==> src/rtl/stack_ctrl.sv <==
// Push/pop sequencer for a memory-resident stack whose SP lives in an external register file.
// Define STACK_BOUNDS_CHECK_EN to reject pushes at STACK_LIMIT and pops at STACK_TOP with sticky error flags.
module stack_ctrl #(
   parameter logic [7:0] STACK_TOP   = 8'd127,
   parameter logic [7:0] STACK_LIMIT = 8'd64,
   parameter logic [3:0] SP_ADDR     = 4'd15
) (
   input  logic       clk,
   input  logic       rst,
   input  logic       push_req,
   input  logic       pop_req,
   input  logic [7:0] push_data,
   output logic       busy,
   output logic       done,
   output logic [7:0] pop_data,
   output logic       err_ovf,
   output logic       err_unf,
   input  logic [7:0] sp_in,
   output logic       rf_wr_en,
   output logic [3:0] rf_wr_addr,
   output logic [7:0] rf_wr_data,
   output logic [7:0] mem_addr,
   output logic       mem_wr,
   output logic       mem_rd,
   output logic [7:0] mem_wr_data,
   input  logic [7:0] mem_rd_data,
   input  logic       mem_ack
);

`ifdef STACK_BOUNDS_CHECK_EN
   localparam logic BOUNDS_EN = 1'b1;
`else
   localparam logic BOUNDS_EN = 1'b0;
`endif

   typedef enum logic [2:0] {
      IDLE,
      PUSH_MEM,
      POP_MEM,
      SP_WB,
      DONE
   } state_t;

   state_t     r_state;
   state_t     w_next;
   logic [7:0] r_data;
   logic [7:0] r_sp;
   logic       r_is_push;
   logic [7:0] r_pop_data;
   logic       r_err_ovf;
   logic       r_err_unf;

   logic       w_accept;
   logic       w_reject_ovf;
   logic       w_reject_unf;

   // push has priority over pop when both are requested
   assign w_accept     = (r_state == IDLE) && (push_req || pop_req);
   assign w_reject_ovf = BOUNDS_EN && push_req && (sp_in == STACK_LIMIT);
   assign w_reject_unf = BOUNDS_EN && !push_req && pop_req && (sp_in == STACK_TOP);

   always_ff @(posedge clk or posedge rst) begin
      if (rst) begin
         r_state    <= IDLE;
         r_data     <= 8'd0;
         r_sp       <= 8'd0;
         r_is_push  <= 1'b0;
         r_pop_data <= 8'd0;
         r_err_ovf  <= 1'b0;
         r_err_unf  <= 1'b0;
      end else begin
         r_state <= w_next;
         if (w_accept) begin
            r_data    <= push_data;
            r_sp      <= sp_in;
            r_is_push <= push_req;
            // rejected requests only raise their own flag; a performed one clears both
            if (w_reject_ovf) begin
               r_err_ovf <= 1'b1;
            end else if (w_reject_unf) begin
               r_err_unf <= 1'b1;
            end else begin
               r_err_ovf <= 1'b0;
               r_err_unf <= 1'b0;
            end
         end
         if ((r_state == POP_MEM) && mem_ack) begin
            r_pop_data <= mem_rd_data;
         end
      end
   end

   always_comb begin
      w_next      = r_state;
      busy        = (r_state != IDLE);
      done        = 1'b0;
      mem_wr      = 1'b0;
      mem_rd      = 1'b0;
      mem_addr    = 8'd0;
      mem_wr_data = 8'd0;
      rf_wr_en    = 1'b0;
      rf_wr_data  = 8'd0;
      case (r_state)
         IDLE: begin
            if (push_req) begin
               w_next = w_reject_ovf ? DONE : PUSH_MEM;
            end else if (pop_req) begin
               w_next = w_reject_unf ? DONE : POP_MEM;
            end
         end
         PUSH_MEM: begin
            mem_wr      = 1'b1;
            mem_addr    = r_sp - 8'd1;
            mem_wr_data = r_data;
            if (mem_ack) begin
               w_next = SP_WB;
            end
         end
         POP_MEM: begin
            mem_rd   = 1'b1;
            mem_addr = r_sp;
            if (mem_ack) begin
               w_next = SP_WB;
            end
         end
         SP_WB: begin
            rf_wr_en   = 1'b1;
            rf_wr_data = r_is_push ? (r_sp - 8'd1) : (r_sp + 8'd1);
            w_next     = DONE;
         end
         DONE: begin
            done   = 1'b1;
            w_next = IDLE;
         end
         default: w_next = IDLE;
      endcase
   end

   assign rf_wr_addr = SP_ADDR;
   assign pop_data   = r_pop_data;
   assign err_ovf    = r_err_ovf;
   assign err_unf    = r_err_unf;

endmodule

==> config.mk <==
export PLATFORM = ihp-sg13g2
export DESIGN_NAME = stack_ctrl
export DESIGN_NICKNAME = d
export VERILOG_FILES = /design/src/rtl/stack_ctrl.sv
export SDC_FILE = /design/constraint.sdc
export NUM_CORES = 1
export LEC_CHECK = 0
export ABC_AREA = 1
export BUFFER_PORTS_ARGS = -buffer_cell sg13g2_buf_4
export CAP_MARGIN = 20
export CORE_ASPECT_RATIO = 0.9
export CORE_UTILIZATION = 45
export DETAILED_ROUTE_END_ITERATION = 10
export PLACE_DENSITY = 0.87
export SYNTH_ARGS = -nofsm -noshare
export SYNTH_HDL_FRONTEND = slang
export SYNTH_SLANG_ARGS = --single-unit
==> constraint.sdc <==
create_clock -name clk -period 1.15 [get_ports clk]
set_clock_uncertainty 0.05 [all_clocks]
set_input_delay 0.23 -clock clk [delete_from_list [all_inputs] [get_ports clk]]
set_output_delay 0.23 -clock clk [all_outputs]
set_load 0.03 [all_outputs]
==> results.toml, run 1 <==
[floorplan]
core-area_sq_um = 6000
fp-row-count = 19
die_y_um = 111
pin_count = 72
die_width_um = 119
start_util_pct = 47.8
die_area_sq_um = 13200
nWellTaps = 0

[placement]
dpl.cell_count = 273
pre_cts_slack_ps = -117
dp_hpwl_um = 5280
gp_congestion = 0.507
portBuffers = 65

[grt]
grt-ovfl-total = 0
grt_pass1_wl_um = 10600
grt_max_degree = 9
grt_pass1_vias = 1651
antenna_found_initial = 0
grt_use_total_pct = 7.09

[finish]
fillerInstances = 244
regArea_sq_um = 1380
fin_cells = 310
final_layout_size_suffix_gt1_share_pct = 46.8
layout.nets = 338
final_util_pct = 80.2
area_delta_synth_final_pct = 67.7
multi_input_comb_area_sq_um = 1440
diodes = 0

[routing]
highest-signal-layer = "Metal4"
wl_um = 6880
metal2_length_um = 4040
antenna_left = 0
route.vias.total = 1601
metal4_length_um = 80
wl_metal3_um = 2760
drt_iter0_markers = 64
viasPerCell = 5.16
drc = 0
drt_first_pass_iters = 4
wire_per_inst_um = 22.2

[synth]
synth_comb_area_leader = "simple AND/OR/NAND/NOR gates"
synth-warning-count = 1
syn_area_sq_um = 2870
synthMuxAreaShare_pct = 10.8
synth_compound_area_share_pct = 8.54
avgSynthCellArea_sq_um = 15.6
ys_seq_area_share_pct = 47.8
synthXorXnorAreaFrac_pct = 2.53
synthCells = 184
synth.distinct_cells = 25
synth_simple_gate_area_share_pct = 23.2
ys_seq_elements = 28

[cts]
cts_buffers = 5
clkLatencyLatePin_ps = 190
cts_tree = "done"
path_clk_slew_ps = 50
htree_levels = 2
clk_root_buffer_cell = "buf_4"
cts_buffer_depth = 2
ctsHoldBuffers = 0
cts.sinks = 28

[timing]
setup_viol = 29
maxSlewHeadroom_pct = 91.7
worst-slew-pin-transition_ps = 208
setup_tns_ps = -5030
layout_min_cycle_time_ps = 1540
clock.fmax_mhz = 648
worst_hold_slack_ps = 159
hold_violations = 0
rsz0062_at_grt = "yes"
drv_fanout = 0
setup_slack_ps = -392
period_share_pct = 134
final-max-slew-violation-count = 0

[critical_path]
required_ps = 870
cp_slowest_cell = "dfrbpq_2"
critPathKind = "flip-flop to output port"
crit_buf_inv = 2
cp_top_family = "simple AND/OR/NAND/NOR gates"
cp-end-kind = "output port"
cp_cell_sequence = "nor2_2 > nand3_1 > nor3_2 > buf_1 > nand3_1 > nand3_1 > nand2_1 > nor2b_2 > buf_8"
slowest_delay_ps = 200
cp_max_fo = 4
cp-start-kind = "flip-flop"
cp.arrival_ps = 1260
crit_top_cell = "nand3_1"

[pwr]
pwr-share-seq_pct = 33.3
sw_frac_of_total_pct = 35.6
p_clk_share_pct = 5.7
pwr-share-comb_pct = 61.0
intPower_uw = 4310
power_density_nw_per_um2 = 1390
total_leakage_power_uw = 0.126
switching_power_uw = 2380
peakVddDrop_uv = 15500

[run]
drv_cap = 0

[hold_path]
hp-class = "primary input to flip-flop"

[outcome]
status = "finished with violations"
failed_checks = "setup timing"
-- layout make-up --
class	instances	area share, %
multi-input cells	124	29.9
tie cells	6	0.905
repair buffers	124	35.5
inverters	20	2.98
flip-flops and latches	28	28.7
clock buffers	8	1.96
-- layout by cell type (no fill, tap or decap), types with 5 or more instances in the layout --
master and count:
buf_8 23, o21ai_1 10, buf_2 9, a21oi_1 8, buf_1 46, inv_4 5, nor2_1 11, nor2_2 6
inv_1 11, nor3_2 9, xnor2_1 5, nand2_2 12, buf_4 52, nand3_1 8, mux2_1 16, dfrbpq_2 6
dfrbpq_1 22, a21oi_2 6, nand2_1 13, nor2b_2 10
-- Yosys cell counts --
cell type	count	area (sq um)
a21oi_1	13	118
a21oi_2	1	14.5
a22oi_1	2	21.7
and2_1	3	27.2
and3_1	1	12.7
buf_1	9	65.3
buf_4	1	14.5
dfrbpq_1	28	1370
inv_1	19	103
inv_2	1	7.26
mux2_1	16	290
mux2_2	1	20.0
nand2_1	21	152
nand2_2	4	43.5
nand2b_1	1	9.07
nand3_1	8	72.6
nor2_1	16	116
nor2_2	1	10.9
nor2b_1	11	99.8
nor3_1	6	54.4
nor3_2	4	65.3
o21ai_1	10	90.7
tiehi	1	7.26
tielo	1	7.26
xnor2_1	5	72.6
-- repair_timing --
| action | 4_1_cts | 5_1_grt |
|---|---|---|
| pin swaps | 13 | 14 |
| resized for setup | 35 | 33 |
| endpoints found under the setup margin | 28 | 44 |
| setup buffers | 25 | 18 |
-- path summary, 6_finish.rpt --
| path | startpoint | end | slack (ps) | cells past startpoint |
|---|---|---|---|---|
| worst max register to register | r_state[2]$_DFFE_PP0P_ | pop_data[4]$_DFFE_PP0P_ | 40 | 5 |
| worst max-delay path | r_sp[1]$_DFFE_PP0P_ | rf_wr_data[7] | -390 | 9 |
| worst min-delay path | push_data[7] | r_data[7]$_DFFE_PP0P_ | 160 | 3 |
| min in group asynchronous | rst | r_data[6]$_DFFE_PP0P_ | 290 | 2 |
| max in group asynchronous | rst | pop_data[5]$_DFFE_PP0P_ | 480 | 3 |
| worst min register to register | r_data[7]$_DFFE_PP0P_ | r_data[7]$_DFFE_PP0P_ | 260 | 2 |
-- registers in the layout (all words and copies together), names as in the netlist --
register   flops
r_is_push      1
r_sp           8
pop_data       8
r_state        3
r_data         8
-- logic make-up (layout without fill, tap and decap cells) --
group / count (synthesis) / after routing
xor gates and xnor gates: 5 / 5
other: 2 / 6
and+or+nand+nor: 76 / 76
AOI/OAI and AO/OA: 26 / 26
muxes: 17 / 17
buffers and inverters: 30 / 152
DFF: 28 / 28
-- tightest hold or removal path, stage by stage --
cell and delay (ps):
buf_4 60, nor2_1 50, a21oi_1 30
-- per-layer routing --
layer,global-route usage (%),vias up
Metal4,0.143,0
Metal5,0,-
Metal1,-,864
Metal3,10.2,28
Metal2,19.0,709
-- through the flow --
step	area [sq um]	total power (uW)
after floorplan	3000	4170
after global placement	4080	5310
after detailed placement	4080	5370
after CTS	4500	6160
after global routing	4810	7020
final	4810	6690
-- power groups by stage --
stage / Sequential (uW) / Combinational (uW) / Clock (uW)
2_1_floorplan: 2330 / 1840 / 0
4_1_cts: 2220 / 3560 / 389
6_report: 2230 / 4080 / 381
5_1_grt: 2260 / 4340 / 422
3_3_place_gp: 2230 / 3080 / 0
3_5_place_dp: 2240 / 3130 / 0
(Power assumes the default switching activity.)
==> inputs of run 2 (changes only) <==
--- a/config.mk
+++ b/config.mk
@@ -11,7 +11,9 @@
 export CORE_ASPECT_RATIO = 0.9
 export CORE_UTILIZATION = 45
 export DETAILED_ROUTE_END_ITERATION = 10
+export GPL_TIMING_DRIVEN = 0
 export PLACE_DENSITY = 0.87
 export SYNTH_ARGS = -nofsm -noshare
 export SYNTH_HDL_FRONTEND = slang
 export SYNTH_SLANG_ARGS = --single-unit
+export TNS_END_PERCENT = 10
==> results.toml, run 2 (same netlist as run 1, synthesis figures left out) <==
[floorplan]
die_width_um = 119
die_y_um = 111
pin_count = 72
fp-row-count = 19
start_util_pct = 47.8
die_area_sq_um = 13200
nWellTaps = 0
core-area_sq_um = 6000

[grt]
grt-ovfl-total = 0
grt_max_degree = 9
antenna_found_initial = 0
grt_use_total_pct = 7.44
grt_pass1_vias = 1611
grt_pass1_wl_um = 10900

[timing]
setup_slack_ps = -429
clock.fmax_mhz = 633
rsz0062_at_grt = "yes"
drv_fanout = 0
final-max-slew-violation-count = 0
period_share_pct = 137
maxSlewHeadroom_pct = 90.4
worst-slew-pin-transition_ps = 241
hold_violations = 0
layout_min_cycle_time_ps = 1580
setup_viol = 24

[critical_path]
cp-start-kind = "flip-flop"
required_ps = 870
r2r_slack_ps = 10
critPathKind = "flip-flop to output port"
cp.arrival_ps = 1300
cp_max_fo = 4
cp-end-kind = "output port"

[finish]
area_delta_synth_final_pct = 56.0
final_layout_size_suffix_gt1_share_pct = 43.4
layout.nets = 319
fin_cells = 288
final_util_pct = 74.6
layout_commonest_cell = "buf_4"
diodes = 0
fillerInstances = 275
layout_common_cells = "61 x buf_4, 25 x buf_1, 22 x dfrbpq_1"
finish.instance_area_sq_um = 4480

[cts]
cts.sinks = 28
ctsHoldBuffers = 0
cts_tree = "done"
clkLatencyLatePin_ps = 190
cts_buffers = 5
clk_root_buffer_cell = "buf_4"
htree_levels = 2
path_clk_slew_ps = 50
cts_buffer_depth = 2

[placement]
portBuffers = 65
dpl.cell_count = 262
place_area_sq_um = 3930
gp_congestion = 0.517
dp_hpwl_um = 5550

[routing]
wl_um = 7460
drc = 0
drt_first_pass_iters = 4
viasPerCell = 5.49
drt_iter0_markers = 104
antenna_left = 0
route.vias.total = 1580
wire_per_inst_um = 25.9

[outcome]
status = "finished with violations"
failed_checks = "setup timing"

[pwr]
total_leakage_power_uw = 0.138
peakVddDrop_uv = 13000
total_power_uw = 6240
power_density_nw_per_um2 = 1390

[hold_path]
hp-class = "primary input to flip-flop"

[run]
drv_cap = 0
[run 2: changes by cell type in the layout (fill, tap and decap cells not counted), moves of 4 or more]
| cell | before | now |
|---|---|---|
| buf_1 | 46 | 25 |
| buf_8 | 23 | 13 |
| buf_4 | 52 | 61 |
| nand2_1 | 13 | 19 |
| nand2_2 | 12 | 6 |
| a21oi_1 | 8 | 12 |
| a21oi_2 | 6 | 2 |
[run 2: worst max-delay path, stage by stage (launching register included)]
cell and delay (ps):
dfrbpq_2 200, nor2_2 70, nand3_1 150, nor3_2 130, buf_2 120, nand2_2 70
xnor2_1 110, o21ai_1 110, buf_4 140
[run 2: worst paths after layout]
check                                        endpoint  cells past startpoint                    from
worst max-delay path                      mem_addr[7]                      8     r_sp[0]$_DFFE_PP0P_
worst min-delay path              r_sp[3]$_DFFE_PP0P_                      3                sp_in[3]
worst max register to register    r_sp[7]$_DFFE_PP0P_                      7  r_state[0]$_DFFE_PP0P_
worst min register to register  r_data[7]$_DFFE_PP0P_                      2   r_data[7]$_DFFE_PP0P_
max in group asynchronous       r_data[4]$_DFFE_PP0P_                      5                     rst
min in group asynchronous         r_sp[1]$_DFFE_PP0P_                      3                     rst
[run 2: area by class of cell]
| type | instances | area [sq um] | share of cell area [%] |
|---|---|---|---|
| sequential | 28 | 1380 | 30.9 |
| multi-input combinational | 124 | 1370 | 30.7 |
| timing repair buffer | 95 | 1360 | 30.4 |
| inverter | 20 | 131 | 2.92 |
| buffer | 10 | 114 | 2.55 |
| clock buffer | 5 | 72.6 | 1.62 |
| tie | 6 | 43.5 | 0.973 |
[run 2: repair_timing]
item / in CTS / in global routing
endpoints found under the setup margin: 46 / 47
gates resized for setup: 27 / 32
pin swaps: 9 / 10
setup buffers: 16 / 7
endpoints found under the hold margin: 0 / 0
[run 2: stage by stage]
stage | hold slack (ps) | setup WS, ps | TNS (ps)
CTS | 151 | -397 | -4970
global route | 140 | -526 | -7670
floorplan | 219 | -198 | -2880
detailed placement | 239 | -341 | -7050
finish | 160 | -429 | -5090
global placement | 230 | -304 | -4850
[run 2: power by group]
part | switching [uW] | total (uW) | internal, uW
Clock | 189 | 350 | 161
Combinational | 1840 | 3640 | 1810
Sequential | 239 | 2240 | 2000
[run 2: routing by layer]
| metal | GRT usage [%] | share of wire, % | vias up | wire length [um] |
|---|---|---|---|---|
| Metal4 | 0 | 2.2 | 0 | 167 |
| Metal1 | - | - | 820 | - |
| Metal3 | 11.1 | 41 | 37 | 3030 |
| Metal5 | 0 | 0 | - | 0 |
| Metal2 | 19.7 | 57 | 723 | 4260 |
==> inputs of run 3 (changes only) <==
--- a/config.mk
+++ b/config.mk
@@ -8,8 +8,8 @@
 export ABC_AREA = 1
 export BUFFER_PORTS_ARGS = -buffer_cell sg13g2_buf_4
 export CAP_MARGIN = 20
-export CORE_ASPECT_RATIO = 0.9
 export CORE_UTILIZATION = 45
+export CTS_CLUSTER_SIZE = 7
 export DETAILED_ROUTE_END_ITERATION = 10
 export GPL_TIMING_DRIVEN = 0
 export PLACE_DENSITY = 0.87
==> results.toml, run 3 (same netlist as run 1, synthesis figures left out) <==
[finish]
regArea_sq_um = 1380
area_delta_synth_final_pct = 51.2
multi_input_comb_area_sq_um = 1360
final_util_pct = 72.4
diodes = 0
layout_common_cells = "60 x buf_4, 22 x dfrbpq_1, 18 x nand2_1"
layout_commonest_cell = "buf_4"
layout.nets = 306
final_layout_size_suffix_gt1_share_pct = 43.3
fin_cells = 275
fillerInstances = 273

[floorplan]
core-area_sq_um = 5990
die_width_um = 115
die_area_sq_um = 13200
nWellTaps = 0
start_util_pct = 47.9
fp-row-count = 20
die_y_um = 115
pin_count = 72

[critical_path]
crit_top_cell = "nand3_1"
critPathKind = "flip-flop to output port"
crit_buf_inv = 1
cp_cell_sequence = "nor2_2 > nand3_1 > nor3_2 > nand3_1 > nand3_1 > nand2_1 > nor2b_1 > buf_4"
slowest_delay_ps = 210
timing.rr.start = "r_state[1]$_DFFE_PP0P_"
cp_slowest_cell = "dfrbpq_2"
cp.depth = 8
cp-end-kind = "output port"
cp.arrival_ps = 1210
rr_worst_depth = 5
r2r_slack_ps = 60
cp_max_fo = 4
required_ps = 870
cp-start-kind = "flip-flop"
worst_setup_path_endpoint = "rf_wr_data[7]"
r2r_end = "r_sp[1]$_DFFE_PP0P_"
cp_top_family = "simple AND/OR/NAND/NOR gates"
startpoint = "r_sp[0]$_DFFE_PP0P_"

[timing]
setup_slack_ps = -339
hold_violations = 0
rsz0062_at_grt = "yes"
setup_viol = 24
final-max-slew-violation-count = 0
layout_min_cycle_time_ps = 1490
clock.fmax_mhz = 672
drv_fanout = 0
maxSlewHeadroom_pct = 91.1
period_share_pct = 129
worst-slew-pin-transition_ps = 222

[routing]
metal2_length_um = 3830
wl_um = 6790
viasPerCell = 5.29
drt_iter0_markers = 68
route.vias.total = 1455
wl_metal3_um = 2760
antenna_left = 0
metal4_length_um = 178
drc = 0
drt_first_pass_iters = 4
wire_per_inst_um = 24.7

[cts]
clkLatencyLatePin_ps = 190
cts_buffers = 5
path_clk_slew_ps = 50
ctsHoldBuffers = 0
cts_tree = "done"
htree_levels = 2
cts_buffer_depth = 2
cts.sinks = 28
clk_root_buffer_cell = "buf_4"

[pwr]
intPower_uw = 3880
switching_power_uw = 2200
total_power_uw = 6080
total_leakage_power_uw = 0.145
p_clk_share_pct = 5.8
sw_frac_of_total_pct = 36.2
peakVddDrop_uv = 13000
pwr-share-seq_pct = 36.9
power_density_nw_per_um2 = 1400
pwr-share-comb_pct = 57.3

[run]
drv_cap = 0

[outcome]
failed_checks = "setup timing"
status = "finished with violations"

[grt]
grt_pass1_wl_um = 10400
grt-ovfl-total = 0
grt_max_degree = 9
grt_pass1_vias = 1596
antenna_found_initial = 0
grt_use_total_pct = 7.39

[placement]
dp_hpwl_um = 5200
gp_congestion = 0.516
pre_cts_slack_ps = -330
portBuffers = 65
dpl.cell_count = 262

[hold_path]
hp-class = "primary input to flip-flop"
## run 3: cell count changes in the layout (fill, tap and decap cells not counted), sizes merged
cell and delta:
buf -13
## run 3: what timing repair did
action	4_1_cts	5_1_grt
setup buffers	6	2
pin swaps	8	9
gates resized for setup	35	17
setup endpoints to repair	44	36
## run 3: routing by layer
metal / vias to the layer above / global-route usage [%] / share of wire, %
Metal5: - / 0 / 0.18
Metal4: 2 / 0.476 / 2.6
Metal3: 17 / 11.4 / 41
Metal2: 643 / 18.6 / 56
Metal1: 793 / - / -
## run 3: tightest hold or removal path: stages
cell     delay [ps]
buf_4            60
nor2_1           50
a21oi_1          30
## run 3: how the worst min path moves through the flow
stage / start / to / slack (ps) / cells after the start
after floorplan: r_data[7]$_DFFE_PP0P_ / r_data[7]$_DFFE_PP0P_ / 220 / 2
after global placement: r_data[7]$_DFFE_PP0P_ / r_data[7]$_DFFE_PP0P_ / 230 / 2
after detailed placement: r_data[7]$_DFFE_PP0P_ / r_data[7]$_DFFE_PP0P_ / 240 / 2
after CTS: sp_in[2] / r_sp[2]$_DFFE_PP0P_ / 150 / 3
after global routing: sp_in[3] / r_sp[3]$_DFFE_PP0P_ / 140 / 3
final: sp_in[2] / r_sp[2]$_DFFE_PP0P_ / 150 / 3
## run 3: area by class of cell
type,instances,share of cell area (%)
tie cells,6,1.00
repair buffers,82,28.7
plain buffers,10,2.26
clock buffers,5,1.67
flip-flops and latches,28,31.9
multi-input cells,124,31.5
inverters,20,3.01
## run 3: power by group through the flow
stage | Clock [uW] | Combinational (uW) | Sequential [uW]
after floorplan | 0 | 1720 | 2300
after global placement | 0 | 2860 | 2210
after detailed placement | 0 | 2970 | 2220
after CTS | 363 | 3340 | 2230
after global routing | 401 | 3730 | 2290
final | 354 | 3490 | 2240
## run 3: per-stage QoR
| step | cell area, sq um | setup TNS [ps] | hold WS [ps] |
|---|---|---|---|
| finish | 4340 | -4210 | 154 |
| CTS | 4240 | -4420 | 147 |
| detailed placement | 3930 | -5360 | 236 |
| floorplan | 2920 | -2880 | 219 |
| global placement | 3870 | -5490 | 232 |
| global route | 4340 | -6390 | 136 |
